===== src/rtl/branch_redirect_ctrl_pkg.sv =====
// Shared opcode/funct3 encodings and the resolve-register payload used by
// the branch redirect controller and its condition comparator.
package branch_redirect_ctrl_pkg;

  localparam int unsigned XLEN  = 32;
  localparam int unsigned OPC_W = 7;
  localparam int unsigned FNC_W = 3;

  localparam logic [OPC_W-1:0] OPC_BRANCH = 7'b1100011;

  localparam logic [FNC_W-1:0] FNC_BEQ  = 3'b000;
  localparam logic [FNC_W-1:0] FNC_BNE  = 3'b001;
  localparam logic [FNC_W-1:0] FNC_BLT  = 3'b100;
  localparam logic [FNC_W-1:0] FNC_BGE  = 3'b101;
  localparam logic [FNC_W-1:0] FNC_BLTU = 3'b110;
  localparam logic [FNC_W-1:0] FNC_BGEU = 3'b111;

  typedef struct packed {
    logic [OPC_W-1:0] opcode;
    logic [FNC_W-1:0] funct3;
    logic [XLEN-1:0]  rs1_val;
    logic [XLEN-1:0]  rs2_val;
    logic [XLEN-1:0]  pc;
    logic [XLEN-1:0]  imm;
    logic             pred_taken;
  } resolve_t;

endpackage


===== src/rtl/branch_redirect_ctrl_if.sv =====
// EX-stage offer, pipeline control, fetch redirect and statistics bundle.
interface branch_redirect_ctrl_if
  import branch_redirect_ctrl_pkg::*;
#(
  parameter int unsigned CNT_W = 32
);

  logic             br_valid;
  logic             br_ready;
  logic [OPC_W-1:0] opcode;
  logic [FNC_W-1:0] funct3;
  logic [XLEN-1:0]  rs1_val;
  logic [XLEN-1:0]  rs2_val;
  logic [XLEN-1:0]  pc;
  logic [XLEN-1:0]  imm;
  logic             pred_taken;
  logic             flush;
  logic             stall;
  logic             redir_valid;
  logic [XLEN-1:0]  redir_pc;
  logic             redir_ready;
  logic [CNT_W-1:0] n_branch;
  logic [CNT_W-1:0] n_mispred;

  modport master (
    output br_valid, opcode, funct3, rs1_val, rs2_val, pc, imm, pred_taken, redir_ready,
    input  br_ready, flush, stall, redir_valid, redir_pc, n_branch, n_mispred
  );

  modport slave (
    input  br_valid, opcode, funct3, rs1_val, rs2_val, pc, imm, pred_taken, redir_ready,
    output br_ready, flush, stall, redir_valid, redir_pc, n_branch, n_mispred
  );

endinterface


===== src/rtl/branch_redirect_ctrl_branch_cmp.sv =====
// Combinational branch condition evaluator; non-branch opcodes and
// undefined funct3 codes resolve as not taken.
module branch_cmp
  import branch_redirect_ctrl_pkg::*;
(
  input  logic [OPC_W-1:0] opcode_i,
  input  logic [FNC_W-1:0] funct3_i,
  input  logic [XLEN-1:0]  a_i,
  input  logic [XLEN-1:0]  b_i,
  output logic             taken_o
);

  always_comb begin
    taken_o = 1'b0;
    if (opcode_i == OPC_BRANCH) begin
      case (funct3_i)
        FNC_BEQ:  taken_o = (a_i == b_i);
        FNC_BNE:  taken_o = (a_i != b_i);
        FNC_BLT:  taken_o = ($signed(a_i) <  $signed(b_i));
        FNC_BGE:  taken_o = ($signed(a_i) >= $signed(b_i));
        FNC_BLTU: taken_o = (a_i <  b_i);
        FNC_BGEU: taken_o = (a_i >= b_i);
        default:  taken_o = 1'b0;
      endcase
    end
  end

endmodule


===== src/rtl/branch_redirect_ctrl.sv =====
// Resolves EX-stage branches one cycle after capture and, on a mispredict,
// flushes younger stages then hands the corrected PC to fetch.
module branch_redirect_ctrl
  import branch_redirect_ctrl_pkg::*;
#(
  parameter int unsigned FLUSH_CYCLES = 2,
  parameter int unsigned CNT_W        = 32
) (
  input  logic                   clk,
  input  logic                   reset_n,
  branch_redirect_ctrl_if.slave  bus
);

  localparam int unsigned FC_W = 3;

  typedef enum logic [1:0] {
    ST_IDLE,
    ST_RESOLVE,
    ST_FLUSH,
    ST_REDIRECT
  } state_e;

  state_e           state_q;
  resolve_t         res_q;
  logic [FC_W-1:0]  fcnt_q;
  logic             br_ready_q;
  logic             flush_q;
  logic             stall_q;
  logic             redir_valid_q;
  logic [XLEN-1:0]  redir_pc_q;
  logic [CNT_W-1:0] n_branch_q;
  logic [CNT_W-1:0] n_mispred_q;

  logic             taken_c;
  logic             is_branch_c;
  logic             mispred_c;
  logic [XLEN-1:0]  target_c;

  branch_cmp u_cmp (
    .opcode_i (res_q.opcode),
    .funct3_i (res_q.funct3),
    .a_i      (res_q.rs1_val),
    .b_i      (res_q.rs2_val),
    .taken_o  (taken_c)
  );

  // Resolution looks only at the captured instruction, never the live bus.
  assign is_branch_c = (res_q.opcode == OPC_BRANCH);
  assign mispred_c   = is_branch_c && (taken_c != res_q.pred_taken);
  assign target_c    = taken_c ? (res_q.pc + res_q.imm) : (res_q.pc + XLEN'(4));

  always_ff @(posedge clk) begin
    if (!reset_n) begin
      state_q       <= ST_IDLE;
      res_q         <= '0;
      fcnt_q        <= '0;
      br_ready_q    <= 1'b1;
      flush_q       <= 1'b0;
      stall_q       <= 1'b0;
      redir_valid_q <= 1'b0;
      redir_pc_q    <= '0;
      n_branch_q    <= '0;
      n_mispred_q   <= '0;
    end else begin
      case (state_q)
        ST_IDLE: begin
          if (bus.br_valid) begin
            res_q      <= '{opcode:     bus.opcode,
                            funct3:     bus.funct3,
                            rs1_val:    bus.rs1_val,
                            rs2_val:    bus.rs2_val,
                            pc:         bus.pc,
                            imm:        bus.imm,
                            pred_taken: bus.pred_taken};
            state_q    <= ST_RESOLVE;
            br_ready_q <= 1'b0;
            stall_q    <= 1'b1;
          end
        end
        ST_RESOLVE: begin
          if (is_branch_c && (n_branch_q != '1)) begin
            n_branch_q <= n_branch_q + CNT_W'(1);
          end
          if (mispred_c) begin
            if (n_mispred_q != '1) begin
              n_mispred_q <= n_mispred_q + CNT_W'(1);
            end
            state_q    <= ST_FLUSH;
            flush_q    <= 1'b1;
            fcnt_q     <= FC_W'(FLUSH_CYCLES - 1);
            redir_pc_q <= target_c;
          end else begin
            state_q    <= ST_IDLE;
            br_ready_q <= 1'b1;
            stall_q    <= 1'b0;
          end
        end
        ST_FLUSH: begin
          if (fcnt_q == '0) begin
            state_q       <= ST_REDIRECT;
            flush_q       <= 1'b0;
            redir_valid_q <= 1'b1;
          end else begin
            fcnt_q <= fcnt_q - FC_W'(1);
          end
        end
        ST_REDIRECT: begin
          if (bus.redir_ready) begin
            state_q       <= ST_IDLE;
            redir_valid_q <= 1'b0;
            br_ready_q    <= 1'b1;
            stall_q       <= 1'b0;
          end
        end
        default: begin
          state_q <= ST_IDLE;
        end
      endcase
    end
  end

  assign bus.br_ready    = br_ready_q;
  assign bus.flush       = flush_q;
  assign bus.stall       = stall_q;
  assign bus.redir_valid = redir_valid_q;
  assign bus.redir_pc    = redir_pc_q;
  assign bus.n_branch    = n_branch_q;
  assign bus.n_mispred   = n_mispred_q;

endmodule


===== src/flat_wrapper.sv =====
// flat-port wrapper written by rule: the top's interface ports become plain ports
module branch_redirect_ctrl_flat import branch_redirect_ctrl_pkg::*;
#(
  parameter int unsigned FLUSH_CYCLES = 2,
  parameter int unsigned CNT_W        = 32
)
  (clk, reset_n, bus_br_valid, bus_opcode, bus_funct3, bus_rs1_val, bus_rs2_val, bus_pc, bus_imm, bus_pred_taken, bus_redir_ready, bus_br_ready, bus_flush, bus_stall, bus_redir_valid, bus_redir_pc, bus_n_branch, bus_n_mispred);
  branch_redirect_ctrl_if #(.CNT_W(CNT_W)) bus_i ();
  input  logic clk;
  input  logic reset_n;
  input wire logic [$bits(bus_i.br_valid)-1:0] bus_br_valid;
  input wire logic [$bits(bus_i.opcode)-1:0] bus_opcode;
  input wire logic [$bits(bus_i.funct3)-1:0] bus_funct3;
  input wire logic [$bits(bus_i.rs1_val)-1:0] bus_rs1_val;
  input wire logic [$bits(bus_i.rs2_val)-1:0] bus_rs2_val;
  input wire logic [$bits(bus_i.pc)-1:0] bus_pc;
  input wire logic [$bits(bus_i.imm)-1:0] bus_imm;
  input wire logic [$bits(bus_i.pred_taken)-1:0] bus_pred_taken;
  input wire logic [$bits(bus_i.redir_ready)-1:0] bus_redir_ready;
  output wire logic [$bits(bus_i.br_ready)-1:0] bus_br_ready;
  output wire logic [$bits(bus_i.flush)-1:0] bus_flush;
  output wire logic [$bits(bus_i.stall)-1:0] bus_stall;
  output wire logic [$bits(bus_i.redir_valid)-1:0] bus_redir_valid;
  output wire logic [$bits(bus_i.redir_pc)-1:0] bus_redir_pc;
  output wire logic [$bits(bus_i.n_branch)-1:0] bus_n_branch;
  output wire logic [$bits(bus_i.n_mispred)-1:0] bus_n_mispred;
  assign bus_i.br_valid = bus_br_valid;
  assign bus_i.opcode = bus_opcode;
  assign bus_i.funct3 = bus_funct3;
  assign bus_i.rs1_val = bus_rs1_val;
  assign bus_i.rs2_val = bus_rs2_val;
  assign bus_i.pc = bus_pc;
  assign bus_i.imm = bus_imm;
  assign bus_i.pred_taken = bus_pred_taken;
  assign bus_i.redir_ready = bus_redir_ready;
  assign bus_br_ready = bus_i.br_ready;
  assign bus_flush = bus_i.flush;
  assign bus_stall = bus_i.stall;
  assign bus_redir_valid = bus_i.redir_valid;
  assign bus_redir_pc = bus_i.redir_pc;
  assign bus_n_branch = bus_i.n_branch;
  assign bus_n_mispred = bus_i.n_mispred;
  branch_redirect_ctrl #(.FLUSH_CYCLES(FLUSH_CYCLES), .CNT_W(CNT_W)) u_core (.clk(clk), .reset_n(reset_n), .bus(bus_i));
endmodule

===== config.mk =====
export PLATFORM = ihp-sg13g2
export DESIGN_NAME = branch_redirect_ctrl_flat
export DESIGN_NICKNAME = d
export VERILOG_FILES = /design/src/rtl/branch_redirect_ctrl_pkg.sv /design/src/rtl/branch_redirect_ctrl_if.sv /design/src/rtl/branch_redirect_ctrl_branch_cmp.sv /design/src/rtl/branch_redirect_ctrl.sv /design/src/flat_wrapper.sv
export SDC_FILE = /design/constraint.sdc
export NUM_CORES = 1
export LEC_CHECK = 0
export BUFFER_PORTS_ARGS = -buffer_cell sg13g2_buf_2
export CAP_MARGIN = 15
export CELL_PAD_IN_SITES_DETAIL_PLACEMENT = 1
export CELL_PAD_IN_SITES_GLOBAL_PLACEMENT = 2
export CORE_MARGIN = 25
export CORE_UTILIZATION = 37
export DETAILED_ROUTE_END_ITERATION = 16
export GPL_ROUTABILITY_DRIVEN = 0
export GPL_TIMING_DRIVEN = 0
export PLACE_DENSITY_LB_ADDON = 0.08
export SLEW_MARGIN = 20
export SYNTH_ARGS = -nofsm -noshare
export SYNTH_HDL_FRONTEND = slang
export SYNTH_SLANG_ARGS = --single-unit

===== constraint.sdc =====
create_clock -name clk -period 2.85 [get_ports clk]
set_clock_uncertainty 0.15 [all_clocks]
set_input_delay 0.1425 -clock clk [delete_from_list [all_inputs] [get_ports clk]]
set_output_delay 0.1425 -clock clk [all_outputs]
set_load 0.02 [all_outputs]

==> run metrics, run 1 <==
Crit path arrival time=2.75 ns; post-synthesis simple-gate area fraction=27.5%; cells after synthesis=1878; Core ar.=72800 um^2; # rows=71; Metal2 usage=24.9%; Final Util=50.5%; post-route ant nets=0; CTS tree=done; status=finished clean; post-synthesis sequential area ratio=43.6%; slowest CP cell=and4_2; Metal3 usage=15.2%; reg-to-reg slack, setup=0.14 ns; Leak=2220 nW; dominant combinational cell family by area after synthesis=simple AND/OR/NAND/NOR gates; syn avg cell area=14.6 um^2; Port Buffers=240; Root Buffer Master=buf_8; CP cell instances=buf_8 > nand3_1 > nor3_2 > and4_2 > and3_1 > buf_8 > and4_1 > nand3_1 > nor2_2 > and4_2 > nor2b_2 > nor2_2 > and2_1 > buf_8 > buf_16 > buf_16 > nand3_1 > mux2_2; Relative slew margins=81.3%; tap cells=0; Crit path buffers/inverters=5; DP Area=32100 um^2; nets=2821; worst setup path start=u_core.bus.n_mispred[12]; # Max-Cap Violations=0; H-tree depth=3; Worst R2R Path Depth=18; vias per inst=5.53; Reg2Reg Launch Point=u_core.bus.n_mispred[12]; initial antenna violation count=0; DRT iter0 DRCs=786; hpwl dp=62400 um; Final min period=2.71 ns; Hold Crit Class=in2reg; later-pin clock latency in the skew report=0.31 ns; Die X=322 um; Slew @ Worst Pin=0.468 ns; critical path peak fanout=8; CP endpoint kind=register; die area=104000 um^2; synthesized area=27400 um^2; n_diodes=0; most common cell after layout, fill and taps aside=buf_1; post-synthesis mux area share=2.52%; fin. max-slew vios=0; CP top delay family=simple AND/OR/NAND/NOR gates; I/O Pins=243; Pwr Density=243 nW/um^2; Worst Hold Path EP=u_core.bus.n_mispred[4]; DRT Pass-1 Iters=5; synth warn=1; VDD IR max=4.85 mV; Reg clk slew, reported paths=0.03 ns; largest net degree at the start of global routing=9; DR WL/cell=29.3 um; final setup vio count=0; XOR/XNOR Fraction of Synth Area=6.41%; crit-path max cell delay=0.23 ns; Final Hold Vio Count=0; GRT Metal4 Usage=0.0905%; #FFs+latches synth=244; Yosys cell types=40; vias in the first global route=15770; Die Span Y=322 um; Fin Hold WS=0.0815 ns; Layout area overhead=34.2%; most frequent cells in the layout=286 x buf_1, 274 x buf_2, 261 x nand2_1, 244 x tiehi, 242 x dfrbpq_1; Cells on Worst Hold Path=4; fin crit share=95.0%; number of remaining DRC errors=0; grt ovf=0; global route hottest layer=Metal2; wirelength, routed=78500 um; total track usage=9.82%; Hold Startpoint=reset_n; maximum clock rate=369 MHz; R2R Path End=u_core.bus.n_mispred[22]; crit start category=register; initial core utilization=37.6%; CTS Sinks=244; unrepaired setup endpoints after global routing=true; Fill cells=5077; clock tree buffer depth=3; post-synthesis compound-gate area fraction=11.8%; first-pass GRT wire length=117000 um; Worst EP required=2.89 ns; Design Area, Final=36700 um^2; max-fanout violation count=0; share of layout cells above drive strength 1=14.9%; CTS Buf Count=40; CP Class=reg2reg; vias after detailed routing=14809
[Yosys cell counts (all sizes together)]
master	n	area [um^2]
or2	8	72.6
nand4	29	316
nand3b	10	127
a21o	19	241
inv	54	294
nand2b	33	299
nor2	130	958
and4	12	178
a221oi	23	334
and3	15	191
a22oi	4	43.4
nor3	42	396
o21ai	69	626
dfrbpq	244	12000
a21oi	219	1990
nor4	36	446
tiehi	1	7.26
mux2	38	691
nand3	197	1790
xnor2	68	987
or4	2	29.0
and2	33	299
nor2b	44	406
buf	223	1930
nand2	265	1930
or3	7	88.9
xor2	53	769
[tightest hold or removal path, cell delays in order]
cell and delay (ns):
buf_1 0.18, nand2_1 0.08, a21oi_1 0.03, nand2b_1 0.07
[final cells by class]
| cell class | count | area [um^2] | area share [%] |
|---|---|---|---|
| multi-input combinational | 1356 | 13400 | 36.4 |
| sequential | 244 | 12000 | 32.5 |
| timing repair buffer | 521 | 5730 | 15.6 |
| buffer | 217 | 1950 | 5.31 |
| tie | 244 | 1770 | 4.82 |
| clock buffer | 41 | 1660 | 4.53 |
| inverter | 54 | 294 | 0.800 |
| clock inverter | 1 | 10.9 | 0.0296 |
[per-stage QoR]
stage | setup WS, ns | std cells | setup TNS [ns] | total power, W
3_5_place_dp | -0.644 | 2465 | -25.34 | 0.00585
6_report | 0.143 | 2678 | 0 | 0.00891
2_1_floorplan | 0.322 | 2121 | 0 | 0.00548
4_1_cts | 0.00336 | 2659 | 0 | 0.00894
5_1_grt | -0.0478 | 2678 | -0.266 | 0.00923
3_3_place_gp | -0.147 | 2361 | -4.47 | 0.00577
[worst max path at each step]
stage / depth (start not counted) / endpoint / slack, ns
4_1_cts: 18 / u_core.bus.redir_pc[23] / 0.003
3_5_place_dp: 19 / u_core.bus.n_mispred[22] / -0.64
5_1_grt: 20 / u_core.bus.n_mispred[22] / -0.05
2_1_floorplan: 17 / u_core.bus.n_mispred[22] / 0.32
3_3_place_gp: 16 / u_core.bus.n_mispred[12] / -0.15
6_report: 18 / u_core.bus.n_mispred[22] / 0.14
[registers in the layout, indices dropped and copies added, names as in the netlist]
register and count:
u_core.bus.n_branch 32, u_core.bus.br_ready 1, u_core.res_q 139, u_core.bus.n_mispred 32
u_core.state_q 2, u_core.bus.stall 1, u_core.bus.redir_valid 1, u_core.fcnt_q 3
u_core.bus.flush 1, u_core.bus.redir_pc 32
[routing by layer]
metal / up-vias / wire length, um
Metal1: 7887 / -
Metal2: 6730 / 43900
Metal3: 192 / 33400
Metal4: 0 / 1300
Metal5: - / 0
[report_power, final]
group          total [W]  switching (W)  internal, W
logic            0.00110       0.000633     0.000469
clock network    0.00294        0.00108      0.00186
registers        0.00487      0.0000470      0.00482
total            0.00891        0.00176      0.00715
[cells by family (layout without fill, tap and decap cells)]
family	count (synthesis)	after routing
other	1	244
AOI/OAI and AO/OA	334	334
xor gates and xnor gates	121	121
DFF	244	244
muxes	38	38
buffers and inverters	277	834
and+or+nand+nor	863	863
[repair_timing]
action,in CTS,in global routing
pin swaps,17,32
cloned,0,0
endpoints found under the setup margin,65,60
endpoints found under the hold margin,142,0
gates resized for setup,34,41
hold buffers,140,0
setup buffers,13,24
Note: power is estimated with default switching activity, not from simulation.
==> inputs of run 2 (changes only) <==
- REMOVE_ABC_BUFFERS: unset -> 1
==> run metrics, run 2 (synthesis gave the netlist of run 1 again) <==
CP Class=reg2reg; Slew @ Worst Pin=0.479 ns; reg-to-reg slack, setup=0.09 ns; share of layout cells above drive strength 1=14.4%; Core ar.=72800 um^2; Root Buffer Master=buf_8; wirelength, routed=72200 um; Metal2 WL=40500 um; final setup vio count=0; most frequent cells in the layout=260 x nand2_1, 254 x buf_2, 244 x tiehi, 239 x dfrbpq_1, 216 x a21oi_1; Final Hold Vio Count=0; critical path peak fanout=6; H-tree depth=3; Reg clk slew, reported paths=0.03 ns; fin crit share=96.7%; worst setup path start=u_core.bus.n_mispred[12]; later-pin clock latency in the skew report=0.32 ns; vias per inst=5.57; first-pass GRT wire length=109000 um; most common cell after layout, fill and taps aside=nand2_1; Leak=2330 nW; unrepaired setup endpoints after global routing=true; CP endpoint kind=register; Port Buffers=242; placed cell count=2305; Final min period=2.76 ns; vias in the first global route=15110; Die X=322 um; status=finished clean; die area=104000 um^2; # rows=71; max reg flops=139; post-route ant nets=0; number of remaining DRC errors=0; DR WL Metal3=30900 um; clock tree buffer depth=3; Die Span Y=322 um; largest net degree at the start of global routing=9; maximum clock rate=363 MHz; total power=0.00883 W; tap cells=0; hpwl dp=56700 um; CTS tree=done; initial core utilization=37.6%; DR WL/cell=28.6 um; Hold Crit Class=in2reg; Final WS setup=0.0932 ns; R2R Path End=u_core.bus.n_mispred[11]; nets=2665; Fin Hold WS=0.0703 ns; I/O Pins=243; Top reg by flops=u_core.res_q; Reg2Reg Launch Point=u_core.bus.n_mispred[12]; Worst R2R Path Depth=16; n_diodes=0; Crit path arrival time=2.81 ns; Fill cells=5075; WL Metal4=829 um; VDD IR max=5.49 mV; Relative slew margins=80.9%; max-fanout violation count=0; DRT iter0 DRCs=643; Finished Layout Cells=2522; initial antenna violation count=0; Layout area overhead=28.6%; Critical Path End=u_core.bus.n_mispred[11]; crit start category=register; # Max-Cap Violations=0; CTS Sinks=244; CTS Buf Count=40; DRT Pass-1 Iters=4; total track usage=9.04%; vias after detailed routing=14046; Placement Setup Slack=-0.853 ns; fin. max-slew vios=0; Worst EP required=2.90 ns; grt ovf=0; Pwr Density=251 nW/um^2
[run 2: cell count changes in the layout (fill, tap and decap cells not counted), sizes merged]
cell	previous run	this run
buf	639	483
[run 2: repair_timing]
action	in CTS	in global routing
setup buffers	17	22
endpoints found under the hold margin	143	0
hold buffers	140	0
endpoints found under the setup margin	77	47
pin swaps	17	17
resized for setup	35	28
cloned	0	0
[run 2: worst max-delay path, stage by stage, from the launching register on]
cell      delay (ns)
dfrbpq_1        0.22
nand3_1         0.15
nor3_2          0.18
and4_2          0.24
and3_1          0.21
and4_1          0.20
nand3_1         0.16
nor2_2          0.15
and4_2          0.23
nor2b_2         0.13
nor2_2          0.06
and2_2          0.10
buf_8           0.09
buf_1           0.08
buf_1           0.09
nand2_2         0.05
mux2_1          0.15
[run 2: per-stage QoR]
stage / area (um^2) / setup TNS, ns / utilization [%]
floorplan: 27200 / -542.53 / -
global placement: 29400 / -1516.33 / 40.4
detailed placement: 30600 / -23.78 / 42.1
CTS: 34900 / 0 / 48.0
global route: 35200 / -0.365 / 48.4
finish: 35200 / 0 / 48.4
[run 2: worst min path at each step]
stage          depth (start not counted)                    start                 endpoint  slack (ns)
3_3_place_gp                           2  u_core.bus.redir_pc[30]  u_core.bus.redir_pc[30]        0.13
6_report                               4                  reset_n  u_core.bus.redir_pc[31]        0.07
3_5_place_dp                           2   u_core.bus.redir_pc[9]   u_core.bus.redir_pc[9]        0.13
5_1_grt                                4                  reset_n         u_core.bus.stall        0.05
2_1_floorplan                          2                  reset_n  u_core.bus.n_branch[31]        0.08
4_1_cts                                4                  reset_n         u_core.bus.stall        0.02
[run 2: final cells by class]
type | count | area, um^2 | share of cell area, %
sequential | 244 | 12000 | 34.0
timing repair buffer | 582 | 6160 | 17.5
tie | 244 | 1770 | 5.03
multi-input combinational | 1356 | 13400 | 37.9
clock inverter | 1 | 10.9 | 0.0309
inverter | 54 | 296 | 0.840
clock buffer | 41 | 1660 | 4.72
[run 2: report_power, final]
group	total, W	internal [W]	switching (W)
Clock	0.00294	0.00186	0.00107
Combinational	0.000971	0.000431	0.000540
Sequential	0.00492	0.00482	0.000101
[run 2: per-layer routing]
metal   vias up  part of all wire, %  GRT usage, %
Metal1     7581                    -             -
Metal2     6323                   56          22.9
Metal3      142                   43          14.1
Metal4        0                  1.1         0.111
Metal5        -                    0             0
==> inputs of run 3 (changes only) <==
- CORE_UTILIZATION: 37 -> 38
- CTS_BUF_LIST: unset -> sg13g2_buf_4 sg13g2_buf_8
==> run metrics, run 3 (synthesis gave the netlist of run 1 again) <==
Reg2Reg Launch Point=u_core.res_q[127]; DR WL/cell=28.3 um; worst setup path start=u_core.res_q[127]; DRT iter0 DRCs=687; Port Buffers=242; Die Span Y=318 um; number of remaining DRC errors=0; Design Area, Final=34600 um^2; CTS tree=done; most frequent cells in the layout=261 x nand2_1, 256 x buf_2, 244 x tiehi, 241 x dfrbpq_1, 216 x a21oi_1; largest net degree at the start of global routing=9; grt ovf=0; Crit path arrival time=2.72 ns; CP cell instances=xor2_1 > nor4_2 > nand4_1 > buf_4 > or3_1 > a21o_1 > and2_1 > a21o_1 > o21ai_1 > and3_2 > buf_8 > and2_2 > buf_8 > buf_16 > nand4_1 > mux2_1; Hold Crit Class=reg2reg; initial antenna violation count=0; Core ar.=70900 um^2; # rows=70; post-route ant nets=0; CP top delay family=simple AND/OR/NAND/NOR gates; clock tree buffer depth=3; most common cell after layout, fill and taps aside=nand2_1; CP endpoint kind=register; Leak=2210 nW; VDD IR max=4.03 mV; max-fanout violation count=0; Final min period=2.69 ns; slowest CP cell=dfrbpq_1; Root Buffer Master=buf_8; unrepaired setup endpoints after global routing=true; Crit path depth=16; Layout area overhead=26.4%; crit start category=register; H-tree depth=3; max reg flops=139; Pwr Density=228 nW/um^2; Worst R2R Path Depth=16; DRT Pass-1 Iters=5; total track usage=9.07%; Hold Startpoint=u_core.bus.redir_pc[12]; n_diodes=0; Final WS setup=0.160 ns; crit-path max cell delay=0.23 ns; I/O Pins=243; nets=2677; die area=101000 um^2; Die X=318 um; final setup vio count=0; Fill cells=5000; CTS Sinks=244; Reg clk slew, reported paths=0.03 ns; # Max-Cap Violations=0; Worst EP required=2.88 ns; DP Area=30600 um^2; hpwl dp=55100 um; tap cells=0; vias per inst=5.61; vias in the first global route=15149; Relative slew margins=75.0%; Crit path buffers/inverters=4; fin crit share=94.4%; share of layout cells above drive strength 1=14.2%; initial core utilization=38.6%; status=finished clean; Final Hold Vio Count=0; first-pass GRT wire length=109000 um; maximum clock rate=372 MHz; fin. max-slew vios=0; CP Class=reg2reg; Top reg by flops=u_core.res_q; later-pin clock latency in the skew report=0.30 ns; CTS Buf Count=40; Slew @ Worst Pin=0.628 ns; Cells on Worst Hold Path=2; Final Util=48.9%; critical path peak fanout=8; vias after detailed routing=14222; Placement Setup Slack=-0.771 ns; wirelength, routed=71700 um
## run 3: changes by cell type in the layout (fill, tap and decap cells not counted), moves of 2 or more
| cell | previous run | this run |
|---|---|---|
| buf_4 | 9 | 7 |
| dfrbpq_1 | 239 | 241 |
| buf_1 | 173 | 182 |
| buf_8 | 13 | 48 |
| inv_1 | 53 | 55 |
| buf_2 | 254 | 256 |
| buf_16 | 34 | 1 |
| dfrbpq_2 | 5 | 3 |
## run 3: where the power goes
part / switching [W] / total, W / internal, W
combinational: 0.000534 / 0.000964 / 0.000430
clock: 0.000934 / 0.00200 / 0.00107
sequential: 0.000102 / 0.00491 / 0.00481
total: 0.00157 / 0.00788 / 0.00631
## run 3: stage by stage
| step | TNS (ns) | hold slack, ns | cells | power, W |
|---|---|---|---|---|
| 3_5_place_dp | -21.68 | 0.133 | 2309 | 0.00576 |
| 3_3_place_gp | -1530.55 | 0.132 | 2140 | 0.00577 |
| 4_1_cts | -0.00415 | 0.143 | 2510 | 0.00790 |
| 6_report | 0 | 0.143 | 2536 | 0.00788 |
| 5_1_grt | -0.0655 | 0.159 | 2536 | 0.00818 |
| 2_1_floorplan | -542.53 | 0.0771 | 1898 | 0.00545 |
## run 3: cell type report
cell class | instances | area [um^2] | area share, %
inverter | 54 | 296 | 0.854
sequential | 244 | 12000 | 34.5
multi-input combinational | 1356 | 13400 | 38.6
clock buffer | 41 | 967 | 2.79
clock inverter | 3 | 18.1 | 0.0524
timing repair buffer | 594 | 6260 | 18.1
tie | 244 | 1770 | 5.11
## run 3: worst reg2reg max path, delay by kind of cell (launching register included)
family          cells  stage delay, ns
simple gates        7            1.12
compound gates      3            0.41
buf+inv             4            0.37
flops               1            0.23
mux                 1            0.17
xor+xnor            1            0.13
## run 3: path summary, 6_finish.rpt
kind | endpoint | slack, ns
min | u_core.bus.redir_pc[12] | 0.14
min reg2reg | u_core.bus.redir_pc[12] | 0.14
max | u_core.bus.n_mispred[23] | 0.16
max reg2reg | u_core.bus.n_mispred[23] | 0.16
## run 3: what timing repair did
action                                 CTS  global route
pin swaps                               12            22
endpoints found under the hold margin  145             0
setup buffers                           19            27
setup endpoints to repair               79            63
hold buffers                           141             0
gates resized for setup                 25            36
## run 3: layer usage
metal / global-route usage, % / wire length (um) / part of all wire, %
Metal5: 0 / 0 / 0
Metal4: 0.179 / 984 / 1.4
Metal3: 13.9 / 30200 / 42
Metal2: 23.2 / 40500 / 57
